<file path="config.mk">
export PLATFORM = asap7
export DESIGN_NAME = lut_func_unit_flat
export DESIGN_NICKNAME = d
export VERILOG_FILES = /design/src/rtl/lut_func_unit_if.sv /design/src/rtl/lut_func_unit.sv /design/src/flat_wrapper.sv
export SDC_FILE = /design/constraint.sdc
export NUM_CORES = 1
export LEC_CHECK = 0
export BUFFER_PORTS_ARGS = -buffer_cell BUFx2_ASAP7_75t_R
export CAP_MARGIN = 25
export CORE_UTILIZATION = 30
export CORNER = BC
export DETAILED_ROUTE_END_ITERATION = 10
export HOLD_SLACK_MARGIN = 12.0
export PLACE_DENSITY = 0.59
export SETUP_SLACK_MARGIN = 2.0
export SYNTH_ARGS = -nofsm -noshare
export SYNTH_HDL_FRONTEND = slang
export SYNTH_SLANG_ARGS = --single-unit
</file>
<file path="constraint.sdc">
# times in ps, capacitances in fF
create_clock -name clk -period 200 [get_ports clk]
set_clock_uncertainty 10 [all_clocks]
set_input_delay 30 -clock clk [delete_from_list [all_inputs] [get_ports clk]]
set_output_delay 30 -clock clk [all_outputs]
set_load 3 [all_outputs]
</file>
<file path="src/rtl/lut_func_unit_if.sv">
// rtl/lut_func_unit_if.sv - evaluation and truth-table load bus for lut_func_unit
interface lut_func_unit_if #(
  parameter int N_IN  = 3,
  parameter int CNT_W = 8
);
  logic             in_valid;
  logic [N_IN-1:0]  in_vec;
  logic             out_valid;
  logic             F;
  logic             Fn;
  logic             cfg_start;
  logic             cfg_abort;
  logic             cfg_valid;
  logic             cfg_bit;
  logic             cfg_ready;
  logic             cfg_done;
  logic             busy;
  logic [CNT_W-1:0] hit_cnt;

  modport master (
    output in_valid, in_vec, cfg_start, cfg_abort, cfg_valid, cfg_bit,
    input  out_valid, F, Fn, cfg_ready, cfg_done, busy, hit_cnt
  );

  modport slave (
    input  in_valid, in_vec, cfg_start, cfg_abort, cfg_valid, cfg_bit,
    output out_valid, F, Fn, cfg_ready, cfg_done, busy, hit_cnt
  );
endinterface

</file>
<file path="src/rtl/lut_func_unit.sv">
// rtl/lut_func_unit.sv - registered N-input LUT evaluator with serial shadow-table load
module lut_func_unit #(
  parameter int                  N_IN  = 3,
  parameter logic [2**N_IN-1:0]  INIT  = 8'h5C,
  parameter int                  CNT_W = 8
) (
  input logic           clk,
  input logic           rst_n,
  lut_func_unit_if.slave bus
);
  localparam int M    = 2**N_IN;
  localparam int BC_W = $clog2(M) + 1;
  localparam logic [BC_W-1:0]  LAST_BIT = BC_W'(M - 1);
  localparam logic [CNT_W-1:0] CNT_MAX  = '1;

  typedef enum logic [1:0] {S_IDLE, S_LOAD, S_COMMIT} state_t;

  state_t           state_q, state_d;
  logic [M-1:0]     table_q, table_d;
  logic [M-1:0]     shadow_q, shadow_d;
  logic [BC_W-1:0]  bit_cnt_q, bit_cnt_d;
  logic [CNT_W-1:0] hit_cnt_q, hit_cnt_d;
  logic             f_q, f_d;
  logic             fn_q, fn_d;
  logic             out_valid_q, out_valid_d;
  logic             cfg_ready_q, cfg_ready_d;
  logic             cfg_done_q, cfg_done_d;
  logic             busy_q, busy_d;
  logic             commit;
  logic             lut_bit;

  always_comb begin
    state_d   = state_q;
    table_d   = table_q;
    shadow_d  = shadow_q;
    bit_cnt_d = bit_cnt_q;
    commit    = 1'b0;

    case (state_q)
      S_IDLE: begin
        if (bus.cfg_start) begin
          state_d   = S_LOAD;
          bit_cnt_d = '0;
          shadow_d  = '0;
        end
      end
      S_LOAD: begin
        // Abort takes priority so a final bit arriving with it never commits.
        if (bus.cfg_abort) begin
          state_d   = S_IDLE;
          shadow_d  = '0;
          bit_cnt_d = '0;
        end else if (bus.cfg_valid) begin
          shadow_d  = {shadow_q[M-2:0], bus.cfg_bit};
          bit_cnt_d = bit_cnt_q + BC_W'(1);
          if (bit_cnt_q == LAST_BIT) begin
            state_d = S_COMMIT;
          end
        end
      end
      S_COMMIT: begin
        commit  = 1'b1;
        table_d = shadow_q;
        state_d = S_IDLE;
      end
      default: state_d = S_IDLE;
    endcase

    // Evaluation reads the pre-edge table, so a commit never affects the same-edge result.
    lut_bit     = table_q[bus.in_vec];
    out_valid_d = bus.in_valid;
    f_d         = bus.in_valid ? lut_bit : f_q;
    fn_d        = ~f_d;

    hit_cnt_d = hit_cnt_q;
    if (commit) begin
      hit_cnt_d = '0;
    end else if (bus.in_valid && lut_bit && (hit_cnt_q != CNT_MAX)) begin
      hit_cnt_d = hit_cnt_q + CNT_W'(1);
    end

    cfg_ready_d = (state_d == S_LOAD);
    busy_d      = (state_d != S_IDLE);
    cfg_done_d  = commit;
  end

  always_ff @(posedge clk or negedge rst_n) begin
    if (!rst_n) begin
      state_q     <= S_IDLE;
      table_q     <= INIT;
      shadow_q    <= '0;
      bit_cnt_q   <= '0;
      hit_cnt_q   <= '0;
      f_q         <= 1'b0;
      fn_q        <= 1'b1;
      out_valid_q <= 1'b0;
      cfg_ready_q <= 1'b0;
      cfg_done_q  <= 1'b0;
      busy_q      <= 1'b0;
    end else begin
      state_q     <= state_d;
      table_q     <= table_d;
      shadow_q    <= shadow_d;
      bit_cnt_q   <= bit_cnt_d;
      hit_cnt_q   <= hit_cnt_d;
      f_q         <= f_d;
      fn_q        <= fn_d;
      out_valid_q <= out_valid_d;
      cfg_ready_q <= cfg_ready_d;
      cfg_done_q  <= cfg_done_d;
      busy_q      <= busy_d;
    end
  end

  assign bus.out_valid = out_valid_q;
  assign bus.F         = f_q;
  assign bus.Fn        = fn_q;
  assign bus.cfg_ready = cfg_ready_q;
  assign bus.cfg_done  = cfg_done_q;
  assign bus.busy      = busy_q;
  assign bus.hit_cnt   = hit_cnt_q;
endmodule

</file>
<file path="src/flat_wrapper.sv">
// flat-port wrapper written by rule: the top's interface ports become plain ports
module lut_func_unit_flat 
#(
  parameter int                  N_IN  = 3,
  parameter logic [2**N_IN-1:0]  INIT  = 8'h5C,
  parameter int                  CNT_W = 8
)
  (clk, rst_n, bus_in_valid, bus_in_vec, bus_cfg_start, bus_cfg_abort, bus_cfg_valid, bus_cfg_bit, bus_out_valid, bus_F, bus_Fn, bus_cfg_ready, bus_cfg_done, bus_busy, bus_hit_cnt);
  lut_func_unit_if #(.N_IN(N_IN), .CNT_W(CNT_W)) bus_i ();
  input logic clk;
  input logic rst_n;
  input wire logic [$bits(bus_i.in_valid)-1:0] bus_in_valid;
  input wire logic [$bits(bus_i.in_vec)-1:0] bus_in_vec;
  input wire logic [$bits(bus_i.cfg_start)-1:0] bus_cfg_start;
  input wire logic [$bits(bus_i.cfg_abort)-1:0] bus_cfg_abort;
  input wire logic [$bits(bus_i.cfg_valid)-1:0] bus_cfg_valid;
  input wire logic [$bits(bus_i.cfg_bit)-1:0] bus_cfg_bit;
  output wire logic [$bits(bus_i.out_valid)-1:0] bus_out_valid;
  output wire logic [$bits(bus_i.F)-1:0] bus_F;
  output wire logic [$bits(bus_i.Fn)-1:0] bus_Fn;
  output wire logic [$bits(bus_i.cfg_ready)-1:0] bus_cfg_ready;
  output wire logic [$bits(bus_i.cfg_done)-1:0] bus_cfg_done;
  output wire logic [$bits(bus_i.busy)-1:0] bus_busy;
  output wire logic [$bits(bus_i.hit_cnt)-1:0] bus_hit_cnt;
  assign bus_i.in_valid = bus_in_valid;
  assign bus_i.in_vec = bus_in_vec;
  assign bus_i.cfg_start = bus_cfg_start;
  assign bus_i.cfg_abort = bus_cfg_abort;
  assign bus_i.cfg_valid = bus_cfg_valid;
  assign bus_i.cfg_bit = bus_cfg_bit;
  assign bus_out_valid = bus_i.out_valid;
  assign bus_F = bus_i.F;
  assign bus_Fn = bus_i.Fn;
  assign bus_cfg_ready = bus_i.cfg_ready;
  assign bus_cfg_done = bus_i.cfg_done;
  assign bus_busy = bus_i.busy;
  assign bus_hit_cnt = bus_i.hit_cnt;
  lut_func_unit #(.N_IN(N_IN), .INIT(INIT), .CNT_W(CNT_W)) u_core (.clk(clk), .rst_n(rst_n), .bus(bus_i));
endmodule
</file>
==> impl_metrics.json, run 1 <==
{
  "drv_cap": 0,
  "start_kind": "flop",
  "routed_wirelength_um": 472,
  "vias": 1813,
  "firstDrtPassIters": 3,
  "endpoint_kind": "flop",
  "max-clock-path-buffers": 2,
  "antenna_cells": 0,
  "slew_violations": 0,
  "worstHoldPathType": "in2async",
  "grt_pass1_vias": 1754,
  "seq_area_frac_synth_pct": 49.6,
  "combPwrFrac_pct": 41.1,
  "setup_tns_ps": 0,
  "nets": 273,
  "cts_made_buffers": 5,
  "outcome": "finished clean",
  "grt_pass1_wl_um": 807,
  "fin_util_pct": 39.1,
  "grtUsageTotal_pct": 4.63,
  "root_buffer": "BUFx2",
  "path_class": "reg2reg",
  "clock_sinks": 35,
  "intPower_w": 0.000442,
  "p_clk_share_pct": 24.6,
  "ys_async_sr_fraction_pct": 100,
  "slew-limit-headroom_pct": 80.0,
  "die_x_um": 11.4,
  "seqPwrFrac_pct": 34.3,
  "portBuffers": 23,
  "num_rows": 34,
  "ys_ff_latch": 35,
  "yosys-top-cells-count": "35 x DFFASRHQNx1, 31 x INVx1, 16 x OA21x2, 14 x NAND2x1, 10 x AO21x1",
  "synthCells": 178,
  "layout_setup_ws_ps": 8.28,
  "p_leak_nw": 15.6,
  "cp.required_ps": 215,
  "coreArea_um2": 86.3,
  "htreeDepth": 2,
  "arrival_ps": 207,
  "synth-xor-area-share_pct": 0,
  "ant_nets": 0,
  "hold_violations": 0,
  "synth_cell_types": 32,
  "synth_area_leaders": "DFFASRHQNx1 50%, OA21x2 6.1%, INVx1 5.1%",
  "worstMarginPinSlew_ps": 64.1,
  "dieArea_um2": 131,
  "switching_share_pct": 36.2,
  "drc": 0,
  "yosysWarnings": 1,
  "syn_area_um2": 26.7,
  "place_congestion": 0.525,
  "pre_cts_ws_ps": 7.50,
  "synth_top_cell_area_share_pct": 49.6,
  "grt_start_max_net_pins": 20,
  "synth_comb_area_leader": "compound AO/OA/AOI/OAI gates",
  "synth-simple-area-share_pct": 18.0,
  "cts_resized": 0,
  "worstPathMaxFanout": 14,
  "fin_crit_sh_pct": 95.9,
  "switching_power_w": 0.000251,
  "cts_tree": "built",
  "ir_drop_uv": 5440,
  "max_freq_mhz": 5220,
  "wire_per_inst_um": 1.42,
  "avgViaCountPerCell": 5.46,
  "synth_top_area_cell": "DFFASRHQNx1",
  "grt-ovfl-total": 0,
  "path_clk_slew_ps": 24,
  "period_minus_slack_ps": 192,
  "final_layout_size_suffix_gt1_share_pct": 36.7,
  "first_iter_violations": 30,
  "synth_compound_area_share_pct": 22.5,
  "setup_viol": 0,
  "fp.dieH_um": 11.4,
  "place_hpwl_um": 359,
  "power.density_nw_per_um2": 20500,
  "grt_setup_unrepaired": "false",
  "avgSynthCellArea_um2": 0.150,
  "synth.most_common_cell": "DFFASRHQNx1",
  "insertion_delay_ps": 37,
  "start_util_pct": 31.0,
  "ios": 24,
  "syn_to_final_growth_pct": 26.3,
  "ys.flop_type": "DFFASRHQNx1",
  "synthAdderAreaFrac_pct": 0
}
## layout make-up
| cell class | instances | area (um^2) |
|---|---|---|
| fillers | 440 | 52.5 |
| clock buffers | 8 | 0.787 |
| inverters | 32 | 1.41 |
| well taps | 68 | 1.98 |
| tie cells | 35 | 1.53 |
| repair buffers | 51 | 3.95 |
| multi-input cells | 103 | 10.8 |
| flip-flops and latches | 35 | 13.3 |
## power by group through the flow
stage | sequential [W] | clock (W) | combinational (W)
floorplan | 0.000258 | 0 | 0.000187
CTS | 0.000238 | 0.000173 | 0.000284
global route | 0.000240 | 0.000183 | 0.000299
finish | 0.000237 | 0.000171 | 0.000285
detailed placement | 0.000244 | 0 | 0.000278
global placement | 0.000244 | 0 | 0.000277
## metal layers
metal / wire length, um / global-route usage (%) / up-vias
M4: 31 / 1.80 / 10
M7: 0 / 0 / -
M5: 7 / 1.12 / 0
M3: 228 / 8.90 / 58
M2: 204 / 10.9 / 1011
M1: - / - / 734
M6: 0 / 0 / 0
## cell families after synthesis
group | Yosys count
AO/OA/AOI/OAI | 52
AND/OR/NAND/NOR | 51
buffers and inverters | 39
flip-flops | 35
other | 1
## registers in the layout (all words and copies together) (netlist names), 4 cells and up
name                cells
u_core.bit_cnt_q        4
u_core.shadow_q         8
u_core.table_q          8
u_core.bus.hit_cnt      8
## path summary, 6_finish.rpt
kind,startpoint,endpoint,slack [ps],cells past startpoint
worst min register to register,u_core.shadow_q[0]$_DFFE_PN0P_,u_core.shadow_q[1]$_DFFE_PN0P_,28,1
worst min-delay path,rst_n,u_core.bus.Fn$_DFF_PN1_,15,4
min in group clk,bus_cfg_bit,u_core.shadow_q[0]$_DFFE_PN0P_,15,4
worst max register to register,u_core.table_q[5]$_DFFE_PN0P_,u_core.bus.hit_cnt[7]$_DFFE_PN0P_,8,5
worst max-delay path,u_core.table_q[5]$_DFFE_PN0P_,u_core.bus.hit_cnt[7]$_DFFE_PN0P_,8,5
max in group asynchronous,rst_n,u_core.bit_cnt_q[2]$_DFFE_PN0P_,111,5
## stage by stage
stage | std cells | total power [W] | hold slack, ps | instance area [um^2]
after floorplan | 212 | 0.000444 | -5.79 | 28.2
after global placement | 310 | 0.000521 | 28.1 | 31.9
after detailed placement | 310 | 0.000522 | 28.3 | 31.9
after CTS | 330 | 0.000695 | 13.8 | 33.6
after global routing | 332 | 0.000722 | 12.1 | 33.8
final | 332 | 0.000693 | 14.8 | 33.8
## worst max-delay path, cell delays in order (launching register included)
cell         delay [ps]
DFFASRHQNx1          51
NAND2x1              13
OA21x2               16
OA222x2              43
AND4x2               30
OA21x2               16
## repair_timing
| item | 4_1_cts | 5_1_grt |
|---|---|---|
| endpoints found under the setup margin | 0 | 1 |
| setup buffers | 0 | 2 |
| endpoints found under the hold margin | 31 | 0 |
| hold buffers | 12 | 0 |
## cell usage in the layout (no fill, tap or decap), drive strengths merged
cell	count
INV	32
AO22	1
BUF	59
NOR3	1
AO31	1
OR2	4
OA211	8
AND3	10
OR4	1
AOI211	1
AND4	4
OAI21	1
AO21	10
TIEHI	35
NOR2	5
NAND2	15
NAND3	1
OR5	1
OA21	16
OA222	1
DFFASRHQN	35
AND5	1
OAI22	7
AOI21	6
OR3	5
AND2	3
(Power assumes the default switching activity.)
==> inputs of run 2 (changes only) <==
--- a/config.mk
+++ b/config.mk
@@ -11,7 +11,6 @@
 export CORNER = BC
 export DETAILED_ROUTE_END_ITERATION = 10
 export HOLD_SLACK_MARGIN = 12.0
-export PLACE_DENSITY = 0.59
 export SETUP_SLACK_MARGIN = 2.0
 export SYNTH_ARGS = -nofsm -noshare
 export SYNTH_HDL_FRONTEND = slang
==> run 2 against run 1 <==
Core utilization grew 0.051 points; via count grew 1.0%; sequential share of layout area shrank 0.051 points; setup slack lost 0.94 ps; first-iteration DRC count grew 40%; wire length grew 0.21%; cell count grew 0.30%; flip-flop and latch count is the same; power shrank 0.16%; global-route usage shrank 0.059 points; sequential power is essentially flat; critical path type unchanged; largest power group unchanged.
==> impl_metrics.json, run 2 (synthesized netlist as in run 1, its figures left out) <==
{
  "outcome": "finished clean",
  "path_clk_slew_ps": 26,
  "p_total_w": 0.000692,
  "clock_sinks": 35,
  "whs_ps": 13.7,
  "final_layout_size_suffix_gt1_share_pct": 37.0,
  "p_leak_nw": 15.6,
  "hold_violations": 0,
  "grt_pass1_wl_um": 804,
  "start_util_pct": 31.0,
  "power.density_nw_per_um2": 20500,
  "htreeDepth": 2,
  "arrival_ps": 209,
  "wl_m4_um": 35,
  "dieArea_um2": 131,
  "period_minus_slack_ps": 193,
  "grt_start_max_net_pins": 23,
  "slew_violations": 0,
  "fp.dieH_um": 11.4,
  "die_x_um": 11.4,
  "m3_length_um": 232,
  "wl_m2_um": 193,
  "worstHoldPathType": "in2async",
  "worstMarginPinSlew_ps": 76.7,
  "grt_setup_unrepaired": "false",
  "place_congestion": 0.553,
  "syn_to_final_growth_pct": 26.4,
  "grtUsageTotal_pct": 4.57,
  "max_freq_mhz": 5190,
  "endpoint_kind": "flop",
  "drv_cap": 0,
  "antenna_cells": 0,
  "postLayoutCellArea_um2": 33.8,
  "num_rows": 34,
  "final_cell_mix": "42 x BUFx2, 35 x DFFASRHQNx1, 35 x TIEHIx1",
  "ir_drop_uv": 5860,
  "avgViaCountPerCell": 5.50,
  "ant_nets": 0,
  "grt_pass1_vias": 1745,
  "max-clock-path-buffers": 2,
  "vias": 1832,
  "fin_crit_sh_pct": 96.3,
  "root_buffer": "BUFx2",
  "start_kind": "flop",
  "worstPathMaxFanout": 7,
  "cts_made_buffers": 5,
  "wire_per_inst_um": 1.42,
  "pre_cts_ws_ps": 8.43,
  "grt-ovfl-total": 0,
  "nets": 274,
  "portBuffers": 23,
  "ios": 24,
  "slew-limit-headroom_pct": 76.0,
  "drc": 0,
  "cp.required_ps": 216,
  "place_hpwl_um": 364,
  "routed_wirelength_um": 473,
  "insertion_delay_ps": 38,
  "firstDrtPassIters": 3,
  "first_iter_violations": 42,
  "setup_tns_ps": 0,
  "placed_area_um2": 32.0,
  "layout_setup_ws_ps": 7.34,
  "layout_commonest_cell": "BUFx2",
  "cts_tree": "built",
  "coreArea_um2": 86.3,
  "path_class": "reg2reg",
  "setup_viol": 0
}
==> run 2: cell types whose count changed in the layout (fill, tap and decap cells not counted) <==
| cell | change |
|---|---|
| BUFx2 | +1 |
| BUFx8 | -2 |
| INVx4 | +1 |
| BUFx12 | +1 |
==> run 2: metal layers <==
metal,vias to the layer above,global-route usage (%),share of wire (%)
M1,736,-,-
M2,1007,10.4,41
M3,78,9.06,49
M4,11,1.77,7.4
M5,0,1.15,2.1
M6,0,0,0
M7,-,0,0
==> run 2: stage by stage <==
stage / utilization, % / instances
2_1_floorplan: - / 212
3_3_place_gp: 37.1 / 311
3_5_place_dp: 37.1 / 311
4_1_cts: 39.1 / 332
5_1_grt: 39.2 / 333
6_report: 39.2 / 333
==> run 2: final cells by class <==
| class | count | area (um^2) |
|---|---|---|
| clock buffer | 7 | 0.671 |
| clock inverter | 1 | 0.0875 |
| fill | 452 | 52.4 |
| inverter | 32 | 1.41 |
| multi-input combinational | 103 | 10.8 |
| sequential | 35 | 13.3 |
| tap | 68 | 1.98 |
| tie | 35 | 1.53 |
| timing repair buffer | 52 | 4.02 |
==> run 2: what timing repair did <==
| action | 4_1_cts | 5_1_grt |
|---|---|---|
| gates resized for setup | 0 | 0 |
| hold endpoints to repair | 34 | 0 |
| hold buffers | 13 | 0 |
| endpoints found under the setup margin | 0 | 1 |
| setup buffers | 0 | 1 |
==> run 2: final timing paths <==
kind,from,end,cells after the start,slack [ps]
max in group asynchronous,rst_n,u_core.bit_cnt_q[2]$_DFFE_PN0P_,5,109
min in group clk,bus_cfg_bit,u_core.shadow_q[0]$_DFFE_PN0P_,4,15
worst min register to register,u_core.shadow_q[0]$_DFFE_PN0P_,u_core.shadow_q[1]$_DFFE_PN0P_,1,28
worst max-delay path,u_core.table_q[3]$_DFFE_PN1P_,u_core.bus.hit_cnt[3]$_DFFE_PN0P_,6,7
worst min-delay path,rst_n,u_core.bus.Fn$_DFF_PN1_,4,14
worst max register to register,u_core.table_q[3]$_DFFE_PN1P_,u_core.bus.hit_cnt[3]$_DFFE_PN0P_,6,7
==> run 2: power breakdown <==
group	total [W]	switching [W]	internal [W]
Sequential	0.000239	0.0000206	0.000218
Combinational	0.000284	0.000144	0.000139
Clock	0.000169	0.0000923	0.0000770
Total	0.000692	0.000257	0.000435
==> run 2: critical path, cell delays in order, from the launching register on <==
cell,delay [ps]
DFFASRHQNx1,51
NAND2x1,14
OA21x2,17
OA222x2,31
BUFx3,22
AND3x1,20
OA21x2,15
